==> src/rtl/hazard_ctrl.sv <==
// Hazard controller for the 5-stage RV32I pipeline: forwarding, load-use stalls, branch flushes, data-memory wait sequencing.
// Optional performance counters are compiled in with `define HAZARD_PERF_EN.
module hazard_ctrl #(
  parameter int MEM_TIMEOUT = 15,
  parameter int CNT_W       = 32
) (
  input  logic             clk,
  input  logic             rst_n,
  input  logic [4:0]       Rs1D,
  input  logic [4:0]       Rs2D,
  input  logic [4:0]       Rs1E,
  input  logic [4:0]       Rs2E,
  input  logic [4:0]       RdE,
  input  logic [4:0]       RdM,
  input  logic [4:0]       RdW,
  input  logic             RegWriteM,
  input  logic             RegWriteW,
  input  logic             ResultSrcE,
  input  logic             PCsrcE,
  input  logic             MemReqM,
  input  logic             MemAckM,
  output logic [1:0]       ForwardAE,
  output logic [1:0]       ForwardBE,
  output logic             StallF,
  output logic             StallD,
  output logic             StallE,
  output logic             StallM,
  output logic             FlushD,
  output logic             FlushE,
  output logic             FlushW,
  output logic             Error,
  output logic [CNT_W-1:0] StallCnt,
  output logic [CNT_W-1:0] FlushCnt
);

  typedef enum logic [1:0] {
    INIT     = 2'd0,
    RUN      = 2'd1,
    MEM_WAIT = 2'd2,
    ERROR    = 2'd3
  } state_t;

  localparam logic [7:0] TIMEOUT_C = MEM_TIMEOUT[7:0];

  state_t     state;
  logic [7:0] wait_cnt;
  logic       lw_stall;
  logic       mem_stall;

  // M-stage results are newer than W-stage results, so they win
  always_comb begin
    ForwardAE = 2'b00;
    if (RegWriteM && (RdM != 5'd0) && (RdM == Rs1E))
      ForwardAE = 2'b10;
    else if (RegWriteW && (RdW != 5'd0) && (RdW == Rs1E))
      ForwardAE = 2'b01;
  end

  always_comb begin
    ForwardBE = 2'b00;
    if (RegWriteM && (RdM != 5'd0) && (RdM == Rs2E))
      ForwardBE = 2'b10;
    else if (RegWriteW && (RdW != 5'd0) && (RdW == Rs2E))
      ForwardBE = 2'b01;
  end

  assign lw_stall  = ResultSrcE && (RdE != 5'd0) && ((RdE == Rs1D) || (RdE == Rs2D));
  assign mem_stall = MemReqM && !MemAckM;

  // A pending memory access freezes everything up to M; a branch held in E is replayed later
  always_comb begin
    StallF = 1'b0;
    StallD = 1'b0;
    StallE = 1'b0;
    StallM = 1'b0;
    FlushD = 1'b0;
    FlushE = 1'b0;
    FlushW = 1'b0;
    case (state)
      INIT: begin
        StallF = 1'b1;
        FlushD = 1'b1;
        FlushE = 1'b1;
      end
      RUN, MEM_WAIT: begin
        if ((state == RUN) ? mem_stall : !MemAckM) begin
          StallF = 1'b1;
          StallD = 1'b1;
          StallE = 1'b1;
          StallM = 1'b1;
          FlushW = 1'b1;
        end else if (PCsrcE) begin
          FlushD = 1'b1;
          FlushE = 1'b1;
        end else if (lw_stall) begin
          StallF = 1'b1;
          StallD = 1'b1;
          FlushE = 1'b1;
        end
      end
      default: begin
        StallF = 1'b1;
        StallD = 1'b1;
        StallE = 1'b1;
        StallM = 1'b1;
        FlushW = 1'b1;
      end
    endcase
  end

  assign Error = (state == ERROR);

  always_ff @(posedge clk or negedge rst_n) begin
    if (!rst_n) begin
      state    <= INIT;
      wait_cnt <= 8'd0;
    end else begin
      case (state)
        INIT: begin
          state    <= RUN;
          wait_cnt <= 8'd0;
        end
        RUN: begin
          if (mem_stall) begin
            state    <= MEM_WAIT;
            wait_cnt <= 8'd1;
          end
        end
        MEM_WAIT: begin
          if (MemAckM) begin
            state    <= RUN;
            wait_cnt <= 8'd0;
          end else if (wait_cnt == TIMEOUT_C) begin
            state    <= ERROR;
            wait_cnt <= 8'd0;
          end else begin
            wait_cnt <= wait_cnt + 8'd1;
          end
        end
        default: begin
          state    <= ERROR;
          wait_cnt <= 8'd0;
        end
      endcase
    end
  end

`ifdef HAZARD_PERF_EN
  logic [CNT_W-1:0] stall_cnt;
  logic [CNT_W-1:0] flush_cnt;
  logic             count_en;

  assign count_en = (state == RUN) || (state == MEM_WAIT);

  // Saturating counters so a long run never wraps back to a misleading small value
  always_ff @(posedge clk or negedge rst_n) begin
    if (!rst_n) begin
      stall_cnt <= '0;
      flush_cnt <= '0;
    end else begin
      if (count_en && StallF && (stall_cnt != '1))
        stall_cnt <= stall_cnt + 1'b1;
      if (count_en && FlushE && (flush_cnt != '1))
        flush_cnt <= flush_cnt + 1'b1;
    end
  end

  assign StallCnt = stall_cnt;
  assign FlushCnt = flush_cnt;
`else
  assign StallCnt = '0;
  assign FlushCnt = '0;
`endif

endmodule
==> config.mk <==
export PLATFORM = asap7
export DESIGN_NAME = hazard_ctrl
export DESIGN_NICKNAME = d
export VERILOG_FILES = /design/src/rtl/hazard_ctrl.sv
export SDC_FILE = /design/constraint.sdc
export NUM_CORES = 1
export LEC_CHECK = 0
export BUFFER_PORTS_ARGS = -buffer_cell BUFx2_ASAP7_75t_R
export CAP_MARGIN = 30
export CORE_MARGIN = 1.5
export CORE_UTILIZATION = 44
export CORNER = BC
export DETAILED_ROUTE_END_ITERATION = 10
export PLACE_DENSITY_LB_ADDON = 0.05
export SYNTH_ARGS = -nofsm -noshare
export SYNTH_HDL_FRONTEND = slang
export SYNTH_SLANG_ARGS = --single-unit
==> constraint.sdc <==
# times in ps, capacitances in fF
create_clock -name clk -period 190 [get_ports clk]
set_input_delay 9.5 -clock clk [delete_from_list [all_inputs] [get_ports clk]]
set_output_delay 9.5 -clock clk [all_outputs]
set_load 2 [all_outputs]
==> Yosys cells after proc, flatten, opt, wreduce, memory -nomap -nowiden <==
Cells that the tools add are included.
{ "op_classes": {"eq_ne": 12, "n_reduce_logical": 17, "n_mux": 26, "add_sub_neg": 1} }
{ "ops": {"columns": ["op", "n"], "rows": [
  ["$eq A5 B5 Y1", 6],
  ["$mux W8", 3],
  ["$pmux W8 S2", 1],
  ["$reduce_bool A5 Y1", 3],
  ["$mux W1", 12],
  ["$mux W2", 5],
  ["$logic_and A1 B1 Y1", 9],
  ["$add A8 B1 Y8 const B", 1],
  ["$eq A8 B4 Y1 const B", 1],
  ["$pmux W1 S2", 4],
  ["$pmux W2 S3", 1],
  ["$eq A2 B2 Y1 const B", 2],
  ["$ne A3 B3 Y1 const B", 1],
  ["$eq A2 B1 Y1 const B", 1],
  ["$logic_not A2 Y1", 1],
  ["$ne A2 B2 Y1 const B", 1],
  ["$reduce_and A2 Y1", 1],
  ["$reduce_or A2 Y1", 1],
  ["$logic_not A1 Y1", 1],
  ["$logic_or A1 B1 Y1", 1]
]} }
{ "word_totals": {"elab_cells": 58, "regBits": 10} }

==> Logic depth before layout (Yosys ltp) <==
Gate-level depths: netlist (run 1).
{ "logic_depth": {"word_depth": 7, "mapped_depth": 5} }

==> Worst setup path after synthesis (run 1) <==
No wires, ideal clock.
{ "synth_timing": {"path_type": "register to register", "start": "register wait_cnt[0]", "end": "register wait_cnt[3]", "setup_time_ps": 6.0, "required_ps": 184.0, "stages_incl_launch_ff": 5, "setup_slack_ps": 28.1, "path_buffers": 0, "arrival_ps": 155.9, "synth_period_minus_slack_ps": 161.9, "cell_sequence": "DFFASRHQNx1 NOR3x2 AND5x2 OAI21x1 OA211x2"} }
{ "synth_via": {"elab_chain_len": 4, "word_cells_on_any_way": 5} }
{ "synth_rtl": {"columns": ["element", "line", "rtl"], "rows": [
  ["start: declaration", "46", "logic [7:0] wait_cnt;"],
  ["start signal: assignment", "137", "wait_cnt <= wait_cnt + 8'd1;"],
  ["$add A8 B1 Y8 / $eq A8 B4 Y1 (equally long branches)", "137, 133", null],
  ["$mux W8 *", "133", "end else if (wait_cnt == TIMEOUT_C) begin"],
  ["$mux W8 *", "130", "if (MemAckM) begin"],
  ["$pmux W8 S2 *", "118", "case (state)"]
]} }
Mark *: on every way between the ends. The rest lies on a longest branch, timed or not.
A chain may end at the register's enable or synchronous reset.

==> Worst setup path after layout (run 1) <==
{ "layout_timing": {"start": "register state[0]", "end": "output StallD"} }
{ "layout_via": {"elab_chain_len": 4, "word_cells_on_any_way": 7} }
{ "layout_rtl": {"columns": ["element", "line", "rtl"], "rows": [
  ["start: declaration", "45", "state_t state;"],
  ["start signal: assignment", "115", "state <= INIT;"],
  ["start signal: assignment", "120", "state <= RUN;"],
  ["start signal: assignment", "125", "state <= MEM_WAIT;"],
  ["$eq A2 B1 Y1", "79, 86", null],
  ["$mux W1 (2 in a row)", "86", "if ((state == RUN) ? mem_stall : !MemAckM) begin"],
  ["$pmux W1 S2 *", "79", "case (state)"],
  ["end: declaration", "25", "output logic StallD,"]
]} }
Marked as above.

==> flow_metrics.tcl, run 1 <==
set metrics [dict create \
    status "completed" \
    cellLeakagePower_nw 14.7 \
    report.final.slew_viol_count 0 \
    tightestPinTransition_ps 52.1 \
    synth-compound-area-share_pct 15.5 \
    wire_length_of_the_first_global_routing_pass_um 792 \
    insertion_delay_ps 30 \
    clockRootBuffer "BUFx2" \
    first_global_vias 1706 \
    synth_simple_gate_area_share_pct 18.1 \
    die_footprint_sq_um 102 \
    hold_viol_final 0 \
    path_buf_inv 3 \
    synth-main-ff-cell "DFFASRHQNx1" \
    critical_path.max_stage_delay_ps 47 \
    most_common_library_cell_in_the_layout_ignoring_fill_and_taps "TIELOx1" \
    synthesis.yosys.warnings 1 \
    async_reset_ff_share_pct 100 \
    die_w_um 10.1 \
    synth-seq-area-share_pct 17.1 \
    globalRouteTotalUtil_pct 6.18 \
    dp_slack_ps 31.3 \
    layout.filler_cells 294 \
    global_route.usage.m2_pct 9.82 \
    final_core_util_pct 55.6 \
    routed_wl_um 522 \
    n_diodes 0 \
    worst_setup_path_end_kind "output port" \
    htree_levels 1 \
    synthCells 190 \
    routabilityCongestion 0.523 \
    critPathRequiredTime_ps 181 \
    drt.antenna.violating_nets 0 \
    synth_xor_area_share_pct 22.4 \
    drt_first_pass_iters 2 \
    setup_ws_ps 8.55 \
    global_route.overflow_total 0 \
    main_combinational_cell_family_by_area_after_synthesis "buffers and inverters" \
    multi_input_comb_area_sq_um 12.5 \
    grtUsagem4_pct 5.76 \
    finalSetupTns_ps 0 \
    wl_per_cell_um 1.69 \
    pin_count_of_the_biggest_net_entering_global_routing 11 \
    power_mw 0.411 \
    clk_pin_slew_ps 16 \
    cts.sinks 10 \
    floorplan.rows 25 \
    synth_area_per_cell_sq_um 0.117 \
    cp_cell_sequence "INVx2 > AO21x1 > MAJx2 > INVx2 > AO21x1 > BUFx2" \
    maxCapViolCount 0 \
    register_area_sq_um 3.79 \
    synth.ff_latch_count 10 \
    synth_adder_area_share_pct 0.592 \
    final_area_sq_um 26.5 \
    worst_reg2reg_path_length_in_cells 4 \
    hold_ws_ps 1.20 \
    nets 302 \
    power.density_nw_per_um2 15500 \
    synth_area_sq_um 22.2 \
    timing.hold.worst.class "input port to asynchronous set/reset pin" \
    worstPathMaxFanout 4 \
    grt.busiest_layer "M3" \
    critical_path.startpoint_type "register" \
    post_layout_nonfiller_instances 308 \
    path_class "register to output port" \
    critical-path-slowest-cell "DFFASRHQNx1" \
    number_of_buffers_inserted_by_port_buffering 54 \
    cts_inserted_buffers 3 \
    achievable-frequency_mhz 5510 \
    start_util_pct 46.4 \
    floorplan.core_area_sq_um 47.7 \
    groute.layer.m3.usage_pct 10.4 \
    crit_cells 6 \
    dr.first_iter.drc_count 23 \
    timing.final.crit_period_ps 181 \
    synthToLayoutAreaGrowth_pct 19.7 \
    grt_setup_unrepaired "no" \
    cts_tree "built" \
    hpwl_um 475 \
    timing.critical_path.max_delay_family "flip-flops" \
    fin_skew_ps 1.58 \
    finalCritPeriodShare_pct 95.5 \
    yosysUniqueCellTypes 33 \
    maxSlewHeadroom_pct 83.7 \
    cts_max_path_buffers 2 \
    post_route_cells_drive_above_1_share_pct 46.5 \
    arrival_ps 172 \
    place_inst 300 \
    peakVddDrop_mv 3.33 \
    num_io_pins 119 \
    post_detailed_placement_cell_area_sq_um 25.8 \
    drt_drc_violations_left 0 \
    die_y_extent_um 10.1 \
    final_cell_mix "64 x TIELOx1, 59 x BUFx2, 20 x XNOR2x2" \
    count_of_vias_placed_by_the_detailed_router 1640 \
    finalSetupViolCount 0 \
    avgViaCountPerCell 5.32 \
]
-- worst reg2reg max path, stage by stage (launching register included) --
cell,delay (ps)
DFFASRHQNx1,63
NOR3x2,14
AND5x2,32
OAI21x1,15
OA211x2,34
-- where the power goes --
group	leakage, nW	internal, mW	switching (mW)	total, mW
Sequential	1.05	0.0623	0.00934	0.0717
Combinational	13.3	0.126	0.138	0.264
Clock	0.283	0.0447	0.0301	0.0748
-- logic make-up (layout without fill, tap and decap cells) --
logic type	after synthesis	count (layout)
buf+inv	82	78
simple gates	38	38
xor+xnor	31	31
compound gates	26	26
flops	10	10
other cells	2	74
fa+ha+maj	1	1
-- final cells by class --
class	instances	share of cell area, %
Timing Repair Buffer	61	17.0
Sequential cell	10	14.3
Tap cell	50	5.49
Tie cell	74	12.2
Multi-Input combinational cell	96	47.3
Inverter	13	2.25
Clock buffer	4	1.48
-- registers in the layout, indices dropped and copies added (netlist names) --
register and cells:
state 2, wait_cnt 8
-- layer usage --
layer | up-vias | routed length [um]
M1 | 628 | -
M2 | 788 | 147
M3 | 154 | 205
M4 | 70 | 96
M5 | 0 | 73
M6 | 0 | 0
M7 | - | 0
-- cell usage after synthesis (4+ instances only) --
| cell | count | area share (%) |
|---|---|---|
| BUFx2 | 67 | 22 |
| XNOR2x2 | 20 | 14 |
| INVx1 | 12 | 2.4 |
| XOR2x2 | 11 | 8.0 |
| DFFASRHQNx1 | 10 | 17 |
| NAND2x1 | 7 | 2.8 |
| AO21x1 | 6 | 2.4 |
| OAI21x1 | 5 | 2.6 |
| AND3x1 | 4 | 1.6 |
| AND4x1 | 4 | 1.8 |
| OA211x2 | 4 | 2.1 |
| OA21x2 | 4 | 1.8 |
| OR3x1 | 4 | 1.6 |
-- path summary, 6_finish.rpt --
path	from	to	slack, ps
setup / recovery	state[0]	StallD	9
hold / removal	rst_n	wait_cnt[5]	1
setup reg to reg	wait_cnt[0]	wait_cnt[3]	28
hold reg to reg	wait_cnt[6]	wait_cnt[6]	58
max in group asynchronous	rst_n	state[1]	178
min in group clk	MemReqM	state[0]	6
-- repair_timing --
item,CTS,global route
setup buffers,1,1
endpoints found under the setup margin,2,1
hold buffers,2,0
endpoints found under the hold margin,10,0
gates resized for setup,0,1
No activity file was read; power rests on OpenSTA's default activity.
==> inputs of run 2 (changes only) <==
==> config.mk (replaced) <==
export PLATFORM = asap7
export DESIGN_NAME = hazard_ctrl
export DESIGN_NICKNAME = d
export VERILOG_FILES = /design/src/rtl/hazard_ctrl.sv
export SDC_FILE = /design/constraint.sdc
export NUM_CORES = 1
export LEC_CHECK = 0
export ABC_AREA = 1
export CAP_MARGIN = 30
export CORE_MARGIN = 1.5
export CORE_UTILIZATION = 64
export CORNER = BC
export DETAILED_ROUTE_END_ITERATION = 10
export DONT_BUFFER_PORTS = 1
export PLACE_DENSITY = 0.82
export SYNTH_ARGS = -nofsm -noshare
export SYNTH_HDL_FRONTEND = slang
export SYNTH_SLANG_ARGS = --single-unit
==> run 2 against run 1 <==
Non-clock buffer count shrank 50; core utilization grew 15 points; via count shrank 15%; global-route usage grew 0.84 points; wire length shrank 10%; flip-flop and latch count is the same; first-iteration DRC count shrank 61%; clock skew grew 0.46 ps; clock-buffer cell count is the same; critical path depth is the same; critical path type unchanged; critical endpoint unchanged.
==> flow_metrics.tcl, run 2 <==
set metrics [dict create \
    status "completed" \
    place_inst 249 \
    post_layout_nonfiller_instances 263 \
    nets 265 \
    count_of_vias_placed_by_the_detailed_router 1394 \
    n_diodes 0 \
    drt_first_pass_iters 2 \
    post-synth-top-count-cell "BUFx2" \
    arrival_ps 176 \
    cts_tree "built" \
    synth_top_cells_by_count "66 x BUFx2, 21 x XNOR2x2, 13 x NAND2x1" \
    synth_top_cells_by_area "BUFx2 21%, DFFASRHQNx1 17%, XNOR2x2 15%" \
    die_w_um 8.97 \
    critical_r2r_launch "state[0]" \
    htree_levels 1 \
    pin_count_of_the_biggest_net_entering_global_routing 11 \
    power.density_nw_per_um2 23000 \
    maxCapViolCount 0 \
    clk_pin_slew_ps 15 \
    globalRouteTotalUtil_pct 7.02 \
    worst-r2r-setup-slack_ps 16 \
    maxSlewHeadroom_pct 85.5 \
    floorplan.rows 21 \
    cts_max_path_buffers 2 \
    worstPathMaxFanout 4 \
    timing.hold.worst.class "input port to asynchronous set/reset pin" \
    floorplan.core_area_sq_um 33.7 \
    tightestPinTransition_ps 46.3 \
    routabilityCongestion 0.536 \
    setup.worst_path.start "state[0]" \
    post_route_cells_drive_above_1_share_pct 32.6 \
    peakVddDrop_mv 5.89 \
    synthToLayoutAreaGrowth_pct 4.27 \
    cts_inserted_buffers 3 \
    synth-main-ff-cell "DFFASRHQNx1" \
    wire_length_of_the_first_global_routing_pass_um 701 \
    number_of_buffers_inserted_by_port_buffering 0 \
    final_core_util_pct 70.7 \
    num_io_pins 119 \
    synth_area_per_cell_sq_um 0.114 \
    fin_skew_ps 2.04 \
    synth.ff_latch_count 10 \
    setup_ws_ps 4.94 \
    synth-seq-area-share_pct 16.6 \
    worst_setup_path_end_kind "output port" \
    top_regs "wait_cnt: 8 flops, state: 2 flops" \
    clockRootBuffer "BUFx2" \
    synth_area_sq_um 22.8 \
    drt_drc_violations_left 0 \
    hpwl_um 431 \
    achievable-frequency_mhz 5400 \
    global_route.overflow_total 0 \
    rr_endpoint "wait_cnt[7]" \
    largest-register "wait_cnt" \
    post-synth-top-area-cell "BUFx2" \
    path_class "register to output port" \
    synthesis.yosys.warnings 1 \
    critPathRequiredTime_ps 181 \
    yosysUniqueCellTypes 26 \
    finalSetupTns_ps 0 \
    timing.final.crit_period_ps 185 \
    power_mw 0.549 \
    avgViaCountPerCell 5.30 \
    final_cell_mix "64 x TIELOx1, 21 x XNOR2x2, 13 x NAND2x1" \
    finalSetupViolCount 0 \
    first_global_vias 1513 \
    dp_slack_ps 20.1 \
    routed_wl_um 470 \
    dr.first_iter.drc_count 9 \
    async_reset_ff_share_pct 100 \
    most_common_library_cell_in_the_layout_ignoring_fill_and_taps "TIELOx1" \
    cellLeakagePower_nw 12.6 \
    insertion_delay_ps 29 \
    synthCells 200 \
    report.final.slew_viol_count 0 \
    finalCritPeriodShare_pct 97.4 \
    die_footprint_sq_um 80.5 \
    post-synth-top-area-fraction_pct 21.1 \
    worst_reg2reg_path_length_in_cells 8 \
    cts.sinks 10 \
    drt.antenna.violating_nets 0 \
    start_util_pct 67.8 \
    hold_viol_final 0 \
    largest_reg_flops 8 \
    worst_setup_path_endpoint "StallD" \
    die_y_extent_um 8.97 \
    wl_per_cell_um 1.79 \
    critical_path.startpoint_type "register" \
]
[run 2: worst min path at each step]
| stage | endpoint | cells after the start | slack, ps | start |
|---|---|---|---|---|
| detailed placement | wait_cnt[0] | 0 | -7 | rst_n |
| finish | wait_cnt[0] | 3 | 1 | rst_n |
| global placement | wait_cnt[0] | 0 | -7 | rst_n |
| floorplan | state[0] | 0 | -7 | rst_n |
| CTS | state[1] | 3 | 0.01 | MemAckM |
| global route | wait_cnt[0] | 3 | 1 | rst_n |
[run 2: final cells by class]
class | instances | area [sq um]
clock buffers | 4 | 0.394
fillers | 187 | 9.86
inverters | 14 | 0.758
multi-input cells | 108 | 13.5
flip-flops and latches | 10 | 3.79
well taps | 42 | 1.22
tie cells | 74 | 3.24
repair buffers | 11 | 0.962
[run 2: metrics by stage]
stage               hold slack (ps)  instance area, sq um
floorplan                     -7.40                  26.0
global placement              -7.13                  22.5
detailed placement            -7.10                  22.5
CTS                          0.0122                  23.4
global route                   1.12                  23.8
finish                         1.20                  23.8
[run 2: logic make-up (layout without fill, tap and decap cells)]
family          after synthesis  count (layout)  share of synthesized area (%)
xor+xnor                     30              30                           21.1
simple gates                 62              62                           29.5
flops                        10              10                           16.6
other cells                   2              74                          0.383
buf+inv                      80              29                           24.4
compound gates               16              16                           8.04
[run 2: power breakdown]
part	internal, mW	switching [mW]
sequential	0.0808	0.0191
clock	0.0446	0.0284
combinational	0.156	0.220
total	0.281	0.268
[run 2: repair_timing]
action,4_1_cts,5_1_grt
hold buffers,4,0
setup endpoints to repair,4,4
hold endpoints to repair,11,0
pin swaps,0,3
setup buffers,2,4
resized for setup,0,3
[run 2: metal layers]
metal  vias to the layer above  part of all wire, %  routed length [um]  track usage (%)
M1                         525                    -                   -                -
M7                           -                    0                   0                0
M3                         144                   45                 210             14.6
M4                          72                   15                  71             5.26
M2                         653                   26                 123             9.99
M6                           0                    0                   0                0
M5                           0                   14                  65             4.92
[run 2: worst max-delay path: stages (launching register included)]
cell         delay [ps]
DFFASRHQNx1          49
BUFx3                18
BUFx3                14
AOI211x1             23
NOR2x2               21
INVx2                 9
OAI21x1              11
